[src/rtl/hex_uart_dump.sv]
// Streams each 128-bit word as 32 ASCII hex characters (optionally followed by CR LF) to a byte sink.
// Holds one active word and one pending slot; words arriving when both are occupied are counted and dropped.
module hex_uart_dump #(
  parameter int UPPERCASE = 1,
  parameter int LINE_END  = 1
) (
  input  logic         clk,
  input  logic         reset,
  input  logic [127:0] data_i,
  input  logic         valid_i,
  output logic [7:0]   tx_data,
  output logic         tx_valid,
  input  logic         tx_ready,
  output logic         busy,
  output logic [7:0]   drop_cnt
);

  typedef enum logic [1:0] {IDLE, HEX, CR, LF} state_t;

  state_t       state, state_nxt;
  logic [127:0] active, pending;
  logic         pend_full, pend_full_nxt;
  logic [5:0]   nib_cnt, nib_cnt_nxt;
  logic         xfer, word_end;
  logic         load_data, load_pend, shift, wr_pend, drop_inc;

  function automatic logic [7:0] hex_char(input logic [3:0] n);
    if (n < 4'd10)
      return 8'h30 + {4'h0, n};
    else if (UPPERCASE != 0)
      return 8'h37 + {4'h0, n};
    else
      return 8'h57 + {4'h0, n};
  endfunction

  assign xfer = (state != IDLE) && tx_ready;
  assign busy = (state != IDLE) || pend_full;

  always_comb begin
    state_nxt     = state;
    nib_cnt_nxt   = nib_cnt;
    pend_full_nxt = pend_full;
    load_data     = 1'b0;
    load_pend     = 1'b0;
    shift         = 1'b0;
    wr_pend       = 1'b0;
    drop_inc      = 1'b0;
    word_end      = 1'b0;
    tx_valid      = 1'b0;
    tx_data       = 8'h00;

    case (state)
      IDLE: begin
        if (valid_i) begin
          load_data   = 1'b1;
          nib_cnt_nxt = 6'd0;
          state_nxt   = HEX;
        end
      end
      HEX: begin
        tx_valid = 1'b1;
        tx_data  = hex_char(active[127:124]);
        if (xfer) begin
          shift       = 1'b1;
          nib_cnt_nxt = nib_cnt + 6'd1;
          if (nib_cnt == 6'd31) begin
            if (LINE_END != 0) state_nxt = CR;
            else               word_end  = 1'b1;
          end
        end
      end
      CR: begin
        tx_valid = 1'b1;
        tx_data  = 8'h0D;
        if (xfer) state_nxt = LF;
      end
      LF: begin
        tx_valid = 1'b1;
        tx_data  = 8'h0A;
        if (xfer) word_end = 1'b1;
      end
      default: state_nxt = IDLE;
    endcase

    if (word_end) begin
      nib_cnt_nxt = 6'd0;
      if (pend_full) begin
        load_pend     = 1'b1;
        pend_full_nxt = 1'b0;
        state_nxt     = HEX;
      end else if (valid_i) begin
        load_data = 1'b1;
        state_nxt = HEX;
      end else begin
        state_nxt = IDLE;
      end
    end

    // A word-end that consumes the pending slot frees it for a word arriving the same cycle.
    if (valid_i && state != IDLE) begin
      if (word_end && pend_full) begin
        wr_pend       = 1'b1;
        pend_full_nxt = 1'b1;
      end else if (word_end) begin
        wr_pend = 1'b0;
      end else if (!pend_full) begin
        wr_pend       = 1'b1;
        pend_full_nxt = 1'b1;
      end else begin
        drop_inc = 1'b1;
      end
    end
  end

  always_ff @(posedge clk or posedge reset) begin
    if (reset) begin
      state     <= IDLE;
      nib_cnt   <= 6'd0;
      pend_full <= 1'b0;
      drop_cnt  <= 8'h00;
    end else begin
      state     <= state_nxt;
      nib_cnt   <= nib_cnt_nxt;
      pend_full <= pend_full_nxt;
      if (drop_inc && drop_cnt != 8'hFF)
        drop_cnt <= drop_cnt + 8'h01;
    end
  end

  always_ff @(posedge clk) begin
    if (load_data)
      active <= data_i;
    else if (load_pend)
      active <= pending;
    else if (shift)
      active <= {active[123:0], 4'h0};
    if (wr_pend)
      pending <= data_i;
  end

endmodule

[config.mk]
export PLATFORM = ihp-sg13g2
export DESIGN_NAME = hex_uart_dump
export DESIGN_NICKNAME = d
export VERILOG_FILES = /design/src/rtl/hex_uart_dump.sv
export SDC_FILE = /design/constraint.sdc
export NUM_CORES = 1
export LEC_CHECK = 0
export ABC_CLOCK_PERIOD_IN_PS = 1800
export BUFFER_PORTS_ARGS = -buffer_cell sg13g2_buf_1
export CAP_MARGIN = 5
export CORE_UTILIZATION = 45
export DETAILED_ROUTE_END_ITERATION = 16
export PLACE_DENSITY_LB_ADDON = 0.15
export SLEW_MARGIN = 10
export SYNTH_ARGS = -nofsm -noshare
export SYNTH_HDL_FRONTEND = slang
export SYNTH_SLANG_ARGS = --single-unit
[constraint.sdc]
create_clock -name clk -period 1.8 [get_ports clk]
set_clock_uncertainty 0.15 [all_clocks]
set_input_delay 0 -clock clk [delete_from_list [all_inputs] [get_ports clk]]
set_output_delay 0 -clock clk [all_outputs]
set_load 0.02 [all_outputs]
==> impl_metrics.tcl, run 1 <==
set metrics [dict create \
    drt-initial-drc-count 699 \
    grt_pass1_wl_mm 82.6 \
    fin_crit_sh_pct 94.0 \
    cp_slowest_cell "dfrbpq_1" \
    start_kind "flop" \
    cts_tree "done" \
    die_area_um2 76500 \
    ant_nets 0 \
    antenna_found_initial 0 \
    clock_latency_ns 0.31 \
    arrival_ns 1.72 \
    ys_seq_area_share_pct 50.9 \
    crit_chain "buf_1 > o21ai_1 > a221oi_1 > buf_2 > buf_2 > buf_1 > buf_1 > o21ai_1 > o21ai_1" \
    slew_headroom_pct 86.5 \
    synth_area_per_cell_um2 18.3 \
    wl_per_cell_um 25.0 \
    vias 11800 \
    path_clk_slew_ns 0.03 \
    synthMostInstantiatedCell "dfrbpq_1" \
    ys_ff_latch 273 \
    ir_drop_v 0.00804 \
    dp_hpwl_mm 39.8 \
    grt_use_total_pct 8.94 \
    cts_htree_levels 3 \
    holdWs_ns 0.111 \
    dieWidth_um 277 \
    cts_made_buffers 44 \
    grt-ovfl-total 0 \
    status "finished, final reports clean" \
    ys_warn_count 1 \
    clockBufferDepth 3 \
    hold_viol_final 0 \
    cp_max_fo 8 \
    ys_types 32 \
    max_freq_ghz 0.591 \
    hold_class "in2reg" \
    synthCells 1433 \
    core_um2 57400 \
    initial_core_util_pct 45.8 \
    setup_violations 0 \
    syn_area_um2 26300 \
    first_pass_iters 4 \
    port_buffers 148 \
    setup_slack_ns 0.108 \
    diodes 0 \
    grt_max_degree 9 \
    cap_violations 0 \
    crit_buf_inv 5 \
    synth_top_area_share_pct 50.9 \
    yosys.area.top_type "dfrbpq_1" \
    synth.area.top_cells "dfrbpq_1 (51%), mux2_1 (9.5%), o21ai_1 (9.1%)" \
    row_count 63 \
    crit_path_end_kind "flop" \
    gp_congestion 0.485 \
    fill_cells 3024 \
    total_leakage_power_nw 1720 \
    ys.flop_type "dfrbpq_1" \
    vias_per_cell 5.58 \
    cpPeakStageDelay_ns 0.23 \
    crit_family "buffers and inverters" \
    synth_commonest_cells "dfrbpq_1 (273), o21ai_1 (262), nand2b_1 (256)" \
    drcViolationCount 0 \
    grt_pass1_vias 12600 \
    period_needed_ns 1.69 \
    tightest_slew_ns 0.339 \
    dp_slack_ns 0.0840 \
    drv_slew 0 \
    fin_nets 2235 \
    drv_fanout 0 \
    required_ns 1.83 \
    taps 0 \
    wl_mm 52.6 \
    drive_gt1_share_pct 5.22 \
    clockRootBuffer "buf_8" \
    cts.sinks 273 \
    cellPowerDensity_nw_per_um2 689 \
    syn_to_final_growth_pct 28.1 \
    path_class "reg2reg" \
    ios 150 \
    fp.dieH_um 277 \
]
==> layout by cell type (no fill, tap or decap), types with 2 or more instances in the layout <==
cell,count
nand2b_1,256
mux2_1,137
nand4_1,4
o21ai_1,262
and2_1,128
nor3_1,3
buf_4,6
a221oi_1,125
dlygate4sd3_1,131
nand3_1,20
dfrbpq_1,273
tiehi,256
inv_1,11
buf_2,37
buf_16,41
buf_8,21
and4_1,2
buf_1,329
nor2b_1,8
nand2_1,19
a22oi_1,4
nor2_1,12
a21o_1,4
a21oi_1,10
==> worst register-to-register path, stage delays in order (launching register included) <==
cell and delay (ns):
dfrbpq_1 0.23, buf_1 0.17, o21ai_1 0.07, a221oi_1 0.19, buf_2 0.13, buf_2 0.11, buf_1 0.17, buf_1 0.18
o21ai_1 0.07, o21ai_1 0.09
==> where the power goes <==
part / switching [mW] / internal (mW)
sequential: 1.02 / 11.8
clock: 1.86 / 3.66
combinational: 2.16 / 2.63
==> path summary, 6_finish.rpt <==
check	from	endpoint	slack (ns)	depth (start not counted)
max	state[0]	active[21]	0.11	9
min	data_i[97]	pending[97]	0.11	3
max reg2reg	state[0]	active[21]	0.11	9
min reg2reg	active[84]	active[84]	0.14	2
max in group asynchronous	reset	nib_cnt[1]	1.03	4
min in group asynchronous	reset	pend_full	0.17	3
==> cells by family (layout without fill, tap and decap cells) <==
| group | count (synthesis) | count (layout) | synth area share [%] |
|---|---|---|---|
| simple gates | 458 | 458 | 15.8 |
| compound gates | 405 | 405 | 16.7 |
| flops | 273 | 273 | 50.9 |
| buf+inv | 157 | 577 | 7.03 |
| mux | 137 | 137 | 9.47 |
| other cells | 2 | 257 | 0.0553 |
| xor+xnor | 1 | 1 | 0.0553 |
==> stage by stage <==
step	total power, mW	area [µm²]	std cells	setup TNS, ns	util (%)
final	23.2	33600	2108	0	58.6
after CTS	23.3	33600	2106	0	58.6
after global placement	17.4	29400	1924	0	51.2
after global routing	24.2	33600	2108	-0.00703	58.6
after floorplan	16.3	28100	1688	0	-
after detailed placement	17.5	29400	1924	0	51.2
==> state kept, by name, indices dropped and copies added, names as in the netlist <==
name	cells
active	128
drop_cnt	8
nib_cnt	6
pend_full	1
pending	128
state	2
==> timing repair <==
item	CTS	global route
resized for setup	0	3
hold endpoints to repair	262	0
setup endpoints to repair	0	72
setup buffers	0	2
hold buffers	131	0
==> area by class of cell <==
class,count,area [µm²],area share (%)
sequential,273,13400,39.8
clock buffer,50,2070,6.16
inverter,11,61.7,0.183
clock inverter,1,5.44,0.0162
tie,257,1870,5.55
timing repair buffer,515,5230,15.6
multi-input combinational,1001,11000,32.8
==> routing by layer <==
layer / up-vias / routed length, µm / GRT usage [%]
Metal5: - / 0 / 0
Metal4: 0 / 1110 / 0.181
Metal1: 6390 / - / -
Metal3: 182 / 23000 / 14.3
Metal2: 5181 / 28500 / 22.1
No activity file was read; power rests on OpenSTA's default activity.
==> run 2: changes to the inputs <==
PLACE_DENSITY_LB_ADDON = default   (was 0.15)
==> impl_metrics.tcl, run 2 (synthesis gave the netlist of run 1 again) <==
set metrics [dict create \
    slew_headroom_pct 86.5 \
    pwr-share-comb_pct 20.9 \
    gp_congestion 0.484 \
    metal4_length_mm 1.37 \
    wl_per_cell_um 24.8 \
    ir_drop_v 0.0185 \
    grt_pass1_wl_mm 82.6 \
    cts_htree_levels 3 \
    fill_cells 3006 \
    initial_core_util_pct 45.8 \
    drv_slew 0 \
    layout_common_cells "buf_1 (316), dfrbpq_1 (273), o21ai_1 (262)" \
    cellPowerDensity_nw_per_um2 689 \
    placed_area_um2 29400 \
    drt-initial-drc-count 718 \
    max_freq_ghz 0.596 \
    drive_gt1_share_pct 5.56 \
    ios 150 \
    grt_use_total_pct 8.89 \
    wl_mm 52.1 \
    path_clk_slew_ns 0.03 \
    netSwitchingFraction_pct 21.6 \
    diodes 0 \
    clock_latency_ns 0.31 \
    grt_pass1_vias 12700 \
    dp_hpwl_mm 39.6 \
    status "finished, final reports clean" \
    hold_viol_final 0 \
    start_kind "flop" \
    fin_nets 2230 \
    ant_nets 0 \
    vias 11900 \
    top_regs "active (128), pending (128), drop_cnt (8)" \
    cp_slowest_cell "dfrbpq_1" \
    setup_tns_ns 0 \
    required_ns 1.84 \
    power_switching_mw 5.02 \
    hold_class "in2reg" \
    die_area_um2 76500 \
    cts.sinks 273 \
    period_needed_ns 1.68 \
    rsz0062_at_grt "no" \
    drcViolationCount 0 \
    first_pass_iters 5 \
    crit_path_end_kind "flop" \
    cpPeakStageDelay_ns 0.23 \
    syn_to_final_growth_pct 28.3 \
    seq_power_share_pct 55.4 \
    postLayoutCellArea_um2 33700 \
    path_class "reg2reg" \
    arrival_ns 1.71 \
    fp.dieH_um 277 \
    antenna_found_initial 0 \
    row_count 63 \
    wl_metal2_mm 28.2 \
    dieWidth_um 277 \
    fin_crit_sh_pct 93.1 \
    cp_max_fo 8 \
    cts_made_buffers 44 \
    cts_tree "done" \
    grt_max_degree 9 \
    p_int_mw 18.2 \
    core_um2 57400 \
    port_buffers 148 \
    tightest_slew_ns 0.339 \
    cap_violations 0 \
    clockRootBuffer "buf_8" \
    wl_metal3_mm 22.5 \
    setup_violations 0 \
    total_leakage_power_nw 1720 \
    clkPwrFrac_pct 23.7 \
    grt-ovfl-total 0 \
    taps 0 \
    crit_chain "buf_1 > and2_1 > nor3_1 > o21ai_1 > buf_8 > buf_8 > buf_1 > mux2_1" \
    drv_fanout 0 \
    vias_per_cell 5.65 \
    layout.cells.most_common "buf_1" \
    clockBufferDepth 3 \
]
run 2: cell count changes in the layout (fill, tap and decap cells not counted), sizes merged:
cell / before / now
buf: 434 / 428
dlygate4sd3: 131 / 132
run 2: metal layers:
metal   track usage, %  part of all wire [%]  vias to the layer above
Metal5               0                 0.025                        -
Metal4          0.0395                   2.6                        4
Metal2            22.6                    54                     5251
Metal1               -                     -                     6389
Metal3            13.8                    43                      235
run 2: power groups by stage:
stage	Sequential [mW]	Combinational, mW	Clock (mW)
after CTS	12.9	4.84	5.56
after global placement	12.9	4.52	0
after global routing	13.1	5.38	5.77
after detailed placement	13.0	4.61	0
final	12.9	4.85	5.51
after floorplan	12.5	3.80	0
run 2: path summary, 6_finish.rpt:
| kind | startpoint | to | slack, ns | cells past startpoint |
|---|---|---|---|---|
| min in group asynchronous | reset | drop_cnt[0] | 0.29 | 3 |
| hold / removal | data_i[67] | pending[67] | 0.11 | 3 |
| max in group asynchronous | reset | drop_cnt[4] | 0.94 | 4 |
| setup reg to reg | state[0] | pending[84] | 0.12 | 8 |
| hold reg to reg | active[84] | active[84] | 0.14 | 2 |
| setup / recovery | state[0] | pending[84] | 0.12 | 8 |
run 2: per-stage QoR:
stage | instances | total power [mW] | hold WS (ns) | worst slack [ns] | utilization [%]
after floorplan | 1688 | 16.3 | -0.0190 | 0.462 | -
after global placement | 1916 | 17.4 | 0.0542 | 0.172 | 51.3
after detailed placement | 1918 | 17.6 | 0.0553 | -0.0644 | 51.3
after CTS | 2103 | 23.3 | 0.0768 | 0.0507 | 58.7
after global routing | 2103 | 24.2 | 0.0789 | 0.00627 | 58.7
final | 2103 | 23.2 | 0.110 | 0.123 | 58.7
run 2: repair_timing:
item,in CTS,in global routing
setup buffers,2,0
resized for setup,0,6
endpoints found under the hold margin,269,0
hold buffers,132,0
setup endpoints to repair,21,39
pin swaps,1,0
run 2: cell type report:
| class | instances | area (µm²) | area share (%) |
|---|---|---|---|
| flip-flops and latches | 273 | 13400 | 39.7 |
| multi-input cells | 1001 | 11000 | 32.7 |
| repair buffers | 510 | 5290 | 15.7 |
| clock buffers | 50 | 2070 | 6.15 |
| tie cells | 257 | 1870 | 5.54 |
| inverters | 11 | 61.7 | 0.183 |
| clock inverters | 1 | 5.44 | 0.0162 |
run 2: worst max-delay path: cells and delay by family (launching register included):
kind / cells / cell delay [ns]
muxes: 1 / 0.20
DFF: 1 / 0.23
buffers and inverters: 4 / 0.60
and+or+nand+nor: 2 / 0.20
AOI/OAI and AO/OA: 1 / 0.17
==> run 3: changes to the inputs <==
PLACE_DENSITY_LB_ADDON = 0.2   (was default)
==> impl_metrics.tcl, run 3 (synthesis gave the netlist of run 1 again) <==
set metrics [dict create \
    drcViolationCount 0 \
    die_area_um2 76500 \
    setup_violations 0 \
    clockRootBuffer "buf_8" \
    ant_nets 0 \
    port_buffers 148 \
    required_ns 1.83 \
    diodes 0 \
    drive_gt1_share_pct 5.41 \
    worst_path_most_repeated_cell "buf_2" \
    cp_max_fo 8 \
    path_class "reg2reg" \
    drv_slew 0 \
    cpPeakStageDelay_ns 0.23 \
    fin_nets 2234 \
    grt_max_degree 9 \
    grt_pass1_wl_mm 83.1 \
    initial_core_util_pct 45.8 \
    layout_common_cells "buf_1 (324), dfrbpq_1 (273), o21ai_1 (262)" \
    ir_drop_v 0.0215 \
    core_um2 57400 \
    antenna_found_initial 0 \
    cts_tree "done" \
    crit_path_end_kind "flop" \
    dp_hpwl_mm 40.2 \
    path_clk_slew_ns 0.03 \
    wl_per_cell_um 25.0 \
    cts.sinks 273 \
    period_needed_ns 1.69 \
    instances_no_fill 2107 \
    setup_tns_ns 0 \
    reg2reg_depth 9 \
    r2r_slack_ns 0.11 \
    grt_use_total_pct 8.95 \
    crit_chain "buf_2 > buf_2 > nor2_2 > a21o_1 > buf_8 > buf_2 > buf_1 > a221oi_1 > o21ai_1" \
    cap_violations 0 \
    whs_path_depth 3 \
    syn_to_final_growth_pct 28.1 \
    crit_buf_inv 5 \
    hold_class "in2reg" \
    first_pass_iters 5 \
    grt_pass1_vias 12800 \
    total_leakage_power_nw 1710 \
    cts_setup_buffers 0 \
    ios 150 \
    drv_fanout 0 \
    wl_mm 52.8 \
    cellPowerDensity_nw_per_um2 689 \
    clockBufferDepth 3 \
    max_freq_ghz 0.590 \
    top_regs "active (128), pending (128), drop_cnt (8)" \
    hp-start "data_i[24]" \
    r2r_end "active[73]" \
    dieWidth_um 277 \
    gp_congestion 0.503 \
    row_count 63 \
    status "finished, final reports clean" \
    vias_per_cell 5.73 \
    cts_made_buffers 44 \
    drt-initial-drc-count 691 \
    cts_htree_levels 3 \
    start_kind "flop" \
    place_inst 1925 \
    taps 0 \
    arrival_ns 1.72 \
    hold_path_end "pending[24]" \
    cp_slowest_cell "dfrbpq_1" \
    rsz0062_at_grt "no" \
    vias 12100 \
    reg2reg_from "state[0]" \
    grt-ovfl-total 0 \
    crit_family "buffers and inverters" \
    tightest_slew_ns 0.354 \
    hold_viol_final 0 \
    clock_latency_ns 0.31 \
    layout.cells.most_common "buf_1" \
    slew_headroom_pct 85.9 \
    fp.dieH_um 277 \
    fin_crit_sh_pct 94.1 \
]
[run 3: worst max-delay path by stage]
stage / slack (ns) / cells after the start / endpoint / from
after floorplan: 0.46 / 9 / pending[100] / state[0]
after CTS: 0.06 / 9 / active[73] / state[0]
after global routing: 0.007 / 8 / pending[94] / state[0]
after global placement: 0.08 / 7 / active[90] / state[1]
final: 0.11 / 9 / active[73] / state[0]
after detailed placement: 0.08 / 9 / active[73] / state[0]
[run 3: final cells by class]
type	count	area, µm²
Timing Repair Buffer	514	5240
Tie cell	257	1870
Multi-Input combinational cell	1001	11000
Sequential cell	273	13400
Clock buffer	50	2070
Clock inverter	1	5.44
Inverter	11	61.7
Fill cell	3018	23700
[run 3: timing repair]
action,CTS,global route
setup endpoints to repair,0,61
hold buffers,131,0
hold endpoints to repair,265,0
gates resized for setup,0,8
[run 3: worst reg2reg max path, stage delays in order, from the launching register on]
cell and delay [ns]:
dfrbpq_1 0.23, buf_2 0.14, buf_2 0.13, nor2_2 0.08, a21o_1 0.16, buf_8 0.11, buf_2 0.11, buf_1 0.15
a221oi_1 0.21, o21ai_1 0.10
[run 3: per-layer routing]
layer   wire length [µm]  vias to the layer above  GRT usage [%]
Metal1                 -                     6397              -
Metal2             28300                     5426           22.3
Metal3             22900                      246           14.2
Metal4              1490                        0          0.203
Metal5                 0                        -              0
[run 3: stage by stage]
| step | power (mW) | instance area, µm² | worst slack, ns | util (%) | hold slack [ns] |
|---|---|---|---|---|---|
| after global routing | 24.2 | 33600 | 0.00686 | 58.6 | 0.0649 |
| after detailed placement | 17.5 | 29400 | 0.0840 | 51.2 | 0.0543 |
| final | 23.2 | 33600 | 0.106 | 58.6 | 0.110 |
| after CTS | 23.3 | 33600 | 0.0642 | 58.6 | 0.0740 |
| after floorplan | 16.3 | 28100 | 0.462 | - | -0.0190 |
| after global placement | 17.4 | 29400 | 0.0800 | 51.2 | 0.0543 |
[run 3: report_power, final]
part           switching [mW]  internal (mW)  total, mW
combinational            2.18           2.64       4.82
sequential               1.00           11.8       12.9
clock                    1.85           3.66       5.52
total                    5.04           18.1       23.2
